--- config.mk ---
export PLATFORM = ihp-sg13g2
export DESIGN_NAME = de10_bus_arbiter
export DESIGN_NICKNAME = d
export VERILOG_FILES = /design/src/rtl/de10_bus_arbiter_pkg.sv /design/src/rtl/de10_rr_arbiter2.sv /design/src/rtl/de10_bus_arbiter.sv
export SDC_FILE = /design/constraint.sdc
export NUM_CORES = 1
export LEC_CHECK = 0
export BUFFER_PORTS_ARGS = -buffer_cell sg13g2_buf_2
export CORE_AREA = 20 20 173 176
export CTS_BUF_LIST = sg13g2_buf_16
export DETAILED_ROUTE_END_ITERATION = 10
export DIE_AREA = 0 0 193 196
export PLACE_DENSITY = 0.85
export SYNTH_ARGS = -nofsm -noshare
export SYNTH_HDL_FRONTEND = slang
export SYNTH_SLANG_ARGS = --single-unit
--- constraint.sdc ---
create_clock -name clk -period 3.36 [get_ports clk]
set_input_delay 0.672 -clock clk [delete_from_list [all_inputs] [get_ports clk]]
set_output_delay 0.672 -clock clk [all_outputs]
set_load 0.01 [all_outputs]
--- src/rtl/de10_bus_arbiter_pkg.sv ---
// rtl/de10_bus_arbiter_pkg.sv - region tags, FSM states and master ids for the DE10 bus arbiter
package de10_bus_arbiter_pkg;

    localparam logic [9:0] TAG_SRAM   = 10'h0;
    localparam logic [9:0] TAG_PERIPH = 10'h1;
    localparam logic [9:0] TAG_SDRAM  = 10'h2;
    localparam int         TAG_MSB    = 31;
    localparam int         TAG_LSB    = 22;

    typedef enum logic [1:0] {
        ST_IDLE = 2'd0,
        ST_BUSY = 2'd1,
        ST_RESP = 2'd2
    } state_t;

    typedef enum logic {
        M0 = 1'b0,
        M1 = 1'b1
    } master_t;

    // Tags above SDRAM have no target behind the decoder.
    function automatic logic tag_mapped(input logic [9:0] tag);
        return (tag == TAG_SRAM) || (tag == TAG_PERIPH) || (tag == TAG_SDRAM);
    endfunction

endpackage

--- src/rtl/de10_rr_arbiter2.sv ---
// rtl/de10_rr_arbiter2.sv - two-way round-robin picker; remembers the last winner
module de10_rr_arbiter2
    import de10_bus_arbiter_pkg::*;
(
    input  logic       clk,
    input  logic       rst_n,
    input  logic [1:0] req,
    input  logic       advance,
    output logic [1:0] grant
);

    master_t last_grant;

    always_comb begin
        grant = req;
        if (req == 2'b11) begin
            grant = (last_grant == M0) ? 2'b10 : 2'b01;
        end
    end

    always_ff @(posedge clk or negedge rst_n) begin
        if (!rst_n) begin
            last_grant <= M0;
        end else if (advance && (grant != 2'b00)) begin
            last_grant <= grant[1] ? M1 : M0;
        end
    end

endmodule

--- src/rtl/de10_bus_arbiter.sv ---
// rtl/de10_bus_arbiter.sv - shares the DE10 memory bus between fetch (m0) and data (m1)
// Optional BUS_TIMEOUT_EN aborts a BUSY transaction after TIMEOUT_CYCLES cycles.
module de10_bus_arbiter
    import de10_bus_arbiter_pkg::*;
#(
    parameter int ADDR_W         = 32,
    parameter int DATA_W         = 32,
    parameter int TIMEOUT_CYCLES = 256
) (
    input  logic                clk,
    input  logic                rst_n,
    input  logic                m0_req,
    input  logic [ADDR_W-1:0]   m0_addr,
    output logic                m0_ack,
    output logic [DATA_W-1:0]   m0_rdata,
    output logic                m0_err,
    input  logic                m1_req,
    input  logic [ADDR_W-1:0]   m1_addr,
    input  logic                m1_we,
    input  logic [DATA_W/8-1:0] m1_be,
    input  logic [DATA_W-1:0]   m1_wdata,
    output logic                m1_ack,
    output logic [DATA_W-1:0]   m1_rdata,
    output logic                m1_err,
    output logic                bus_valid,
    output logic [ADDR_W-1:0]   bus_addr,
    output logic                bus_we,
    output logic [DATA_W/8-1:0] bus_be,
    output logic [DATA_W-1:0]   bus_wdata,
    input  logic [DATA_W-1:0]   bus_rdata,
    input  logic                bus_ready
);

    state_t            state;
    master_t           owner;
    logic [1:0]        grant;
    logic              advance;
    logic              sel_m1;
    logic [ADDR_W-1:0] sel_addr;
    logic              sel_mapped;
    logic              done;
    logic              done_err;
    logic              done_m1;
    logic [DATA_W-1:0] done_data;

`ifdef BUS_TIMEOUT_EN
    localparam int CNT_W = $clog2(TIMEOUT_CYCLES);
    logic [CNT_W-1:0] tcount;
    logic             timed_out;

    assign timed_out = (tcount == CNT_W'(TIMEOUT_CYCLES - 1));

    always_ff @(posedge clk or negedge rst_n) begin
        if (!rst_n) begin
            tcount <= '0;
        end else if (state == ST_IDLE) begin
            tcount <= '0;
        end else if ((state == ST_BUSY) && !bus_ready) begin
            tcount <= tcount + 1'b1;
        end
    end
`endif

    assign advance    = (state == ST_IDLE) && (m0_req || m1_req);
    assign sel_m1     = grant[1];
    assign sel_addr   = sel_m1 ? m1_addr : m0_addr;
    assign sel_mapped = tag_mapped(sel_addr[TAG_MSB:TAG_LSB]);
    assign done_m1    = (state == ST_IDLE) ? sel_m1 : (owner == M1);

    de10_rr_arbiter2 u_rr (
        .clk     (clk),
        .rst_n   (rst_n),
        .req     ({m1_req, m0_req}),
        .advance (advance),
        .grant   (grant)
    );

    // Completion source: local unmapped answer from IDLE, target ready or abort from BUSY.
    always_comb begin
        done      = 1'b0;
        done_err  = 1'b0;
        done_data = '0;
        case (state)
            ST_IDLE: begin
                if (advance && !sel_mapped) begin
                    done     = 1'b1;
                    done_err = 1'b1;
                end
            end
            ST_BUSY: begin
                if (bus_ready) begin
                    done      = 1'b1;
                    done_data = bus_we ? '0 : bus_rdata;
                end
`ifdef BUS_TIMEOUT_EN
                else if (timed_out) begin
                    done     = 1'b1;
                    done_err = 1'b1;
                end
`endif
            end
            default: begin
                done = 1'b0;
            end
        endcase
    end

    always_ff @(posedge clk or negedge rst_n) begin
        if (!rst_n) begin
            state     <= ST_IDLE;
            owner     <= M0;
            bus_valid <= 1'b0;
            bus_addr  <= '0;
            bus_we    <= 1'b0;
            bus_be    <= '0;
            bus_wdata <= '0;
            m0_ack    <= 1'b0;
            m0_err    <= 1'b0;
            m0_rdata  <= '0;
            m1_ack    <= 1'b0;
            m1_err    <= 1'b0;
            m1_rdata  <= '0;
        end else begin
            m0_ack <= 1'b0;
            m0_err <= 1'b0;
            m1_ack <= 1'b0;
            m1_err <= 1'b0;
            case (state)
                ST_IDLE: begin
                    if (advance) begin
                        owner <= sel_m1 ? M1 : M0;
                        if (sel_mapped) begin
                            state     <= ST_BUSY;
                            bus_valid <= 1'b1;
                            bus_addr  <= sel_addr;
                            bus_we    <= sel_m1 & m1_we;
                            bus_be    <= sel_m1 ? m1_be : '1;
                            bus_wdata <= sel_m1 ? m1_wdata : '0;
                        end else begin
                            state <= ST_RESP;
                        end
                    end
                end
                ST_BUSY: begin
                    if (done) begin
                        state     <= ST_RESP;
                        bus_valid <= 1'b0;
                    end
                end
                ST_RESP: begin
                    state <= ST_IDLE;
                end
                default: begin
                    state <= ST_IDLE;
                end
            endcase
            if (done) begin
                if (done_m1) begin
                    m1_ack   <= 1'b1;
                    m1_err   <= done_err;
                    m1_rdata <= done_data;
                end else begin
                    m0_ack   <= 1'b1;
                    m0_err   <= done_err;
                    m0_rdata <= done_data;
                end
            end
        end
    end

endmodule
==> results of run 1 <==
-- sequential cells by signal (all words and copies together) (netlist names) --
name and flops:
bus_addr 32, bus_wdata 32, m0_rdata 32, m1_rdata 32
bus_be 4, state 2, bus_valid 1, bus_we 1
m0_ack 1, m0_err 1, m1_ack 1, m1_err 1
owner 1
-- power breakdown --
part           switching [mW]  internal [mW]
clock network           0.711           2.12
registers              0.0206           2.31
logic                   0.162          0.133
total                   0.894           4.56
-- cell families after synthesis --
kind of cell / Yosys count
simple gates: 165
compound gates: 108
flops: 141
buf+inv: 79
mux: 52
-- routing by layer --
layer | track usage (%) | up-vias | part of all wire (%)
Metal3 | 16.6 | 87 | 48
Metal2 | 23.3 | 2440 | 50
Metal4 | 0.186 | 0 | 1.8
Metal1 | - | 2701 | -
Metal5 | 0 | - | 0
-- stage by stage --
step,instances,worst slack (ps),area (um2),utilization [%]
finish,915,1210,16000,69.5
global route,915,1090,16000,69.5
CTS,915,1270,16000,69.5
detailed placement,853,974,13700,59.5
global placement,853,1000,13700,59.5
floorplan,545,1710,11500,-
-- cells in the final DEF (no fill, tap or decap) --
master and instances:
a21o_1 67, a21oi_1 3, a221oi_1 1, a22oi_1 1, and2_1 2, and3_1 1, buf_1 74, buf_16 49
buf_2 276, dfrbpq_1 141, inv_1 50, mux2_1 52, nand2_1 36, nand2_2 1, nand2b_1 5, nand2b_2 1
nand4_1 35, nor2_1 69, nor2_2 1, nor2b_1 10, nor4_2 2, o21ai_1 36, or4_1 2
-- final cells by class --
class / count / share of cell area [%]
clock inverters: 13 / 0.441
flip-flops and latches: 141 / 43.1
clock buffers: 49 / 13.9
repair buffers: 350 / 19.0
multi-input cells: 325 / 22.4
inverters: 37 / 1.26
-- final timing paths --
kind,start,slack [ps],cells after the start,endpoint
max,m0_req,1210,11,bus_wdata[22]
min,bus_addr[25],270,1,bus_addr[25]
max reg2reg,owner,1430,10,bus_wdata[22]
min reg2reg,bus_addr[25],270,1,bus_addr[25]
max in group asynchronous,rst_n,1900,5,bus_addr[24]
min in group asynchronous,rst_n,630,1,bus_addr[5]
==> impl_metrics.tcl, run 1 <==
set metrics [dict create \
    worstSetupPathType "in -> reg" \
    period_share_pct 64.0 \
    start_util_pct 49.8 \
    num-fill-cells 1001 \
    rows 40 \
    ys_seq_elements 141 \
    slew_violations 0 \
    avgSynthCellArea_um2 21.1 \
    synth_nets 683 \
    synth_xor_area_share_pct 0 \
    cts_tree "built" \
    cp_slowest_stage_delay_ps 210 \
    relSlewSlack_pct 81.7 \
    crit_top_cell "buf_1" \
    finalHoldViolations 0 \
    hold_path_class "reg -> reg" \
    final_nets 1042 \
    critPathCaptureType "flip-flop" \
    clockRootBuffer "buf_16" \
    drc 0 \
    core_area_um2 23100 \
    diodes 0 \
    synth_area_um2 11500 \
    routed_wl_mm 28.1 \
    overflow 0 \
    p_leak_nw 591 \
    die_w_um 193 \
    clock_path_buffers 3 \
    track_usage_pct 9.86 \
    yosys.cell_types.count 25 \
    power.density_nw_per_um2 340 \
    synth_compound_area_share_pct 10.7 \
    insertion_delay_ps 290 \
    worst_ep_arrival_time_ps 2300 \
    period_needed_ps 2150 \
    multi_input_area_um2 3590 \
    wl_metal4_um 508 \
    clkTransAtPathRegs_ps 20 \
    finalHoldWorstSlack_ps 268 \
    synthMuxAreaShare_pct 8.20 \
    yosys_warnings 1 \
    seqCellArea_um2 6910 \
    ios 276 \
    violations "max-fanout violations" \
    gp_congestion 0.650 \
    synthesis.instances 545 \
    cts-hold-fix-buffers 0 \
    first_global_vias 5555 \
    setup_viol 0 \
    grt_max_degree 17 \
    die_y_um 196 \
    drtAntennaViolNets 0 \
    rsz0062_at_grt "no" \
    drv_cap 0 \
    drt_iter0_drc 290 \
    ys.flop_type "dfrbpq_1" \
    synth-seq-area-share_pct 60.1 \
    synth_comb_area_leader "simple AND/OR/NAND/NOR gates" \
    htreeDepth 5 \
    wl_metal2_mm 14.1 \
    fin_tns_setup_ps 0 \
    antenna_found_initial 0 \
    grt_pass1_wl_mm 41.5 \
    skew_ps 7.98 \
    cts_inserted_buffers 49 \
    yosys.area_share.simple_pct 12.3 \
    nWellTaps 0 \
    crit_required_ps 3510 \
    clkSinkCount 141 \
    worstSetupStartpointType "input port" \
    viasPerCell 5.71 \
    crit_fanout 8 \
    status "finished with violations" \
    dp_hpwl_mm 22.4 \
    vias 5228 \
    timing.fmax_mhz 465 \
    worstPathCellList "buf_2, nand2_2, and2_1, buf_1, buf_1, buf_1, buf_1, buf_1, buf_1, nand4_1, o21ai_1" \
    synth.most_common_cell "dfrbpq_1" \
    cp.buffers_inverters 7 \
    area_delta_synth_final_pct 39.4 \
    synth_top_cell_area_share_pct 60.1 \
    p_total_mw 5.45 \
    drtPass1Iterations 4 \
    max-vdd-ir-drop_mv 4.58 \
    post_cts_resized 0 \
    drive_above_1_share_pct 36.1 \
    dieArea_um2 37800 \
    synthTopCellsByArea "dfrbpq_1 (60%), mux2_1 (8.2%), a21o_1 (7.4%)" \
    drv_fanout 1 \
    place.port_buffers 275 \
    worstMarginPinSlew_ps 459 \
    post-cts-setup-buffer-count 0 \
    netlist_top_cells_count "dfrbpq_1 (141), nor2_1 (69), a21o_1 (67)" \
    wl_per_cell_um 30.7 \
    yosysTopAreaCell "dfrbpq_1" \
    cp_slowest_cell "buf_1" \
    path_delay_family "buffers and inverters" \
    wl_metal3_mm 13.5 \
]
(Power assumes the default switching activity.)
==> run 2, diff against run 1 <==
==> constraint.sdc (replaced) <==
create_clock -name clk -period 2.2 [get_ports clk]
set_input_delay 0.44 -clock clk [delete_from_list [all_inputs] [get_ports clk]]
set_output_delay 0.44 -clock clk [all_outputs]
set_load 0.01 [all_outputs]
==> impl_metrics.tcl, run 2 (same netlist as run 1, synthesis figures left out) <==
set metrics [dict create \
    status "finished with violations" \
    violations "max-fanout violations" \
    place_ws_ps 368 \
    drv_fanout 1 \
    grt_max_degree 17 \
    area_delta_synth_final_pct 40.4 \
    start_util_pct 49.8 \
    placedCellCount 864 \
    gp_congestion 0.645 \
    setup.worst_path.start "m0_req" \
    worstSetupStartpointType "input port" \
    post-cts-setup-buffer-count 0 \
    post-route-util_pct 70.0 \
    crit_fanout 8 \
    stdcell_count 926 \
    crit_required_ps 2350 \
    reg2reg_from "owner" \
    first_global_vias 5713 \
    post_cts_resized 0 \
    max-vdd-ir-drop_mv 9.70 \
    wl_metal3_mm 13.6 \
    finalInstanceArea_um2 16100 \
    grt_pass1_wl_mm 42.6 \
    dpl_cell_area_um2 13900 \
    finalHoldWorstSlack_ps 271 \
    viasPerCell 5.68 \
    drtAntennaViolNets 0 \
    insertion_delay_ps 280 \
    dp_hpwl_mm 22.6 \
    worstMarginPinSlew_ps 568 \
    vias 5257 \
    rsz0062_at_grt "no" \
    fin_tns_setup_ps 0 \
    drt_iter0_drc 278 \
    diodes 0 \
    die_w_um 193 \
    p_leak_nw 583 \
    clkSinkCount 141 \
    worst_slack_ps 637 \
    die_y_um 196 \
    timing.fmax_mhz 640 \
    drc 0 \
    p_total_mw 8.35 \
    setup_viol 0 \
    routed_wl_mm 28.7 \
    cts_inserted_buffers 49 \
    period_share_pct 71.1 \
    critPathCaptureType "flip-flop" \
    finalHoldViolations 0 \
    dieArea_um2 37800 \
    cts_tree "built" \
    htreeDepth 5 \
    final_common_cell "buf_2" \
    drive_above_1_share_pct 36.3 \
    wl_per_cell_um 31.0 \
    period_needed_ps 1560 \
    cts-hold-fix-buffers 0 \
    worst_ep_arrival_time_ps 1710 \
    hold_start "bus_addr[26]" \
    hold_path_class "reg -> reg" \
    drtPass1Iterations 4 \
    overflow 0 \
    nWellTaps 0 \
    relSlewSlack_pct 77.3 \
    clockRootBuffer "buf_16" \
    clock_path_buffers 3 \
    wl_metal4_um 325 \
    track_usage_pct 10.1 \
    core_area_um2 23100 \
    num-fill-cells 1005 \
    rows 40 \
    slew_violations 0 \
    ios 276 \
    drv_cap 0 \
    wl_metal2_mm 14.8 \
    antenna_found_initial 0 \
    power.density_nw_per_um2 517 \
    place.port_buffers 275 \
    worstSetupPathType "in -> reg" \
    final_nets 1053 \
    layout_common_cells "buf_2 (280), dfrbpq_1 (141), buf_1 (79)" \
    clkTransAtPathRegs_ps 20 \
    skew_ps 5.06 \
]
==> run 2: cell types whose count changed in the layout (fill, tap and decap cells not counted) <==
cell / change
buf_2: +4
buf_1: +5
buf_4: +1
buf_8: +1
==> run 2: layout make-up <==
class                      instances  area, um2  share of cell area, %
sequential                       141       6910                   42.8
multi-input combinational        325       3590                   22.2
timing repair buffer             361       3150                   19.5
clock buffer                      49       2220                   13.8
inverter                          37        201                   1.25
clock inverter                    13       70.8                  0.438
==> run 2: power by group <==
group / switching [mW] / internal [mW] / total [mW]
Combinational: 0.251 / 0.209 / 0.459
Sequential: 0.0320 / 3.52 / 3.56
Clock: 1.10 / 3.24 / 4.33
Total: 1.38 / 6.97 / 8.35
==> run 2: layer usage <==
metal	share of wire, %	up-vias	track usage, %
Metal4	1.1	2	0
Metal3	47	71	16.8
Metal5	0.063	-	0
Metal1	-	2717	-
Metal2	52	2467	24.2
==> run 2: worst max-delay path, stage by stage <==
cell	delay [ps]
buf_2	70
nand2_2	40
and2_1	210
buf_1	240
buf_1	220
buf_1	210
nand4_1	200
o21ai_1	80
==> run 2: final timing paths <==
kind	cells after the start	slack, ps	endpoint
min in group asynchronous	1	420	bus_wdata[18]
setup / recovery	8	640	bus_wdata[20]
setup reg to reg	7	650	bus_wdata[20]
hold / removal	1	270	bus_addr[26]
hold reg to reg	1	270	bus_addr[26]
max in group asynchronous	4	1130	m1_rdata[27]
==> run 3, diff against run 2 <==
--- a/config.mk
+++ b/config.mk
@@ -6,11 +6,11 @@
 export NUM_CORES = 1
 export LEC_CHECK = 0
 export BUFFER_PORTS_ARGS = -buffer_cell sg13g2_buf_2
-export CORE_AREA = 20 20 173 176
+export CORE_AREA = 20 20 181 184
 export CTS_BUF_LIST = sg13g2_buf_16
 export DETAILED_ROUTE_END_ITERATION = 10
-export DIE_AREA = 0 0 193 196
-export PLACE_DENSITY = 0.85
+export DIE_AREA = 0 0 201 204
+export PLACE_DENSITY = 0.81
 export SYNTH_ARGS = -nofsm -noshare
 export SYNTH_HDL_FRONTEND = slang
 export SYNTH_SLANG_ARGS = --single-unit
==> constraint.sdc (replaced) <==
create_clock -name clk -period 1.3 [get_ports clk]
set_input_delay 0.26 -clock clk [delete_from_list [all_inputs] [get_ports clk]]
set_output_delay 0.26 -clock clk [all_outputs]
set_load 0.01 [all_outputs]
==> impl_metrics.tcl, run 3 (same netlist as run 1, synthesis figures left out) <==
set metrics [dict create \
    wl_per_cell_um 30.9 \
    drv_cap 0 \
    critPathCapture "m0_rdata[0]" \
    slew_violations 0 \
    drive_above_1_share_pct 39.4 \
    core_area_um2 25500 \
    start_util_pct 45.1 \
    vias 5323 \
    p_leak_nw 720 \
    rrSetupSlack_ps 60 \
    drc 0 \
    worstSetupStartpointType "input port" \
    antenna_found_initial 0 \
    die_w_um 201 \
    gp_congestion 0.636 \
    place.port_buffers 275 \
    routed_wl_mm 29.2 \
    reg2reg_from "owner" \
    worstSetupPathType "in -> reg" \
    overflow 0 \
    power.density_nw_per_um2 856 \
    max-vdd-ir-drop_mv 11.1 \
    diodes 0 \
    fin_tns_setup_ps 0 \
    worstReg2RegEnd "m0_rdata[0]" \
    drtPass1Iterations 6 \
    dieArea_um2 41000 \
    layout_common_cells "buf_2 (292), dfrbpq_1 (140), nor2_1 (68)" \
    drt_iter0_drc 285 \
    relSlewSlack_pct 90.8 \
    clkSinkCount 141 \
    clockRootBuffer "buf_16" \
    rows 42 \
    seqCellArea_um2 6910 \
    timing.fmax_mhz 803 \
    htreeDepth 5 \
    reg2reg_depth 8 \
    die_y_um 204 \
    stdcell_count 947 \
    placedCellCount 884 \
    viasPerCell 5.62 \
    status "finished with violations" \
    worst_ep_arrival_time_ps 1410 \
    grt_max_degree 17 \
    hold_path_class "in -> reg" \
    drtAntennaViolNets 0 \
    crit_required_ps 1470 \
    dp_hpwl_mm 22.6 \
    drv_fanout 1 \
    final_nets 1074 \
    insertion_delay_ps 290 \
    final_common_cell "buf_2" \
    clock_path_buffers 3 \
    ios 276 \
    finalHoldViolations 0 \
    violations "max-fanout violations" \
    period_needed_ps 1250 \
    grt_pass1_wl_mm 42.7 \
    critPathCaptureType "flip-flop" \
    nWellTaps 0 \
    setup_viol 0 \
    skew_ps 15.8 \
    clkTransAtPathRegs_ps 20 \
    track_usage_pct 9.36 \
    worstMarginPinSlew_ps 231 \
    cts_tree "built" \
    setup.worst_path.start "m1_addr[31]" \
    cts_inserted_buffers 49 \
    num-fill-cells 1152 \
    area_delta_synth_final_pct 44.8 \
    multi_input_area_um2 3600 \
    period_share_pct 95.8 \
    first_global_vias 5747 \
    crit_fanout 8 \
]
-- run 3: worst min path at each step --
stage | endpoint | startpoint | cells after the start
6_report | bus_wdata[8] | m1_wdata[8] | 3
5_1_grt | bus_wdata[26] | m1_wdata[26] | 3
4_1_cts | bus_wdata[8] | m1_wdata[8] | 3
3_5_place_dp | bus_addr[31] | bus_addr[31] | 1
3_3_place_gp | bus_addr[31] | bus_addr[31] | 1
2_1_floorplan | bus_addr[24] | bus_addr[24] | 1
-- run 3: power by group --
part / switching, mW / internal [mW] / total, mW
Sequential: 0.0511 / 5.96 / 6.02
Combinational: 0.434 / 0.456 / 0.890
Clock: 1.87 / 5.48 / 7.35
-- run 3: stage by stage --
stage | cell area, um2 | hold WS, ps | setup slack (ps) | util, % | total power [mW]
floorplan | 11500 | 282 | 60.5 | - | 6.51
detailed placement | 14300 | 268 | -250 | 56.2 | 6.93
global placement | 14300 | 265 | -201 | 56.2 | 6.91
CTS | 16600 | 103 | 6.95 | 65.2 | 14.3
finish | 16700 | 142 | 54.3 | 65.3 | 14.3
global route | 16700 | 99.5 | -0.555 | 65.3 | 14.6
-- run 3: what timing repair did --
action | in CTS | in global routing
hold endpoints to repair | 0 | 0
endpoints found under the setup margin | 0 | 58
resized for setup | 0 | 5
hold buffers | 0 | 0
setup buffers | 0 | 1
-- run 3: worst max-delay path, cell delays in order --
cell,delay [ps]
buf_2,60
nor4_2,130
and3_1,230
a221oi_1,150
o21ai_1,120
buf_2,110
buf_4,120
buf_1,100
a21o_1,130
-- run 3: layout make-up --
type	count	area share, %
Multi-Input combinational cell	325	21.6
Sequential cell	141	41.5
Timing Repair Buffer	382	22.0
Clock inverter	13	0.425
Inverter	37	1.21
Clock buffer	49	13.3
-- run 3: layer usage --
| metal | routed length (um) | vias up | global-route usage, % | share of wire [%] |
|---|---|---|---|---|
| Metal5 | 0 | - | 0 | 0 |
| Metal4 | 749 | 0 | 0.330 | 2.6 |
| Metal3 | 13700 | 115 | 15.7 | 47 |
| Metal2 | 14800 | 2441 | 22.0 | 51 |
| Metal1 | - | 2767 | - | - |
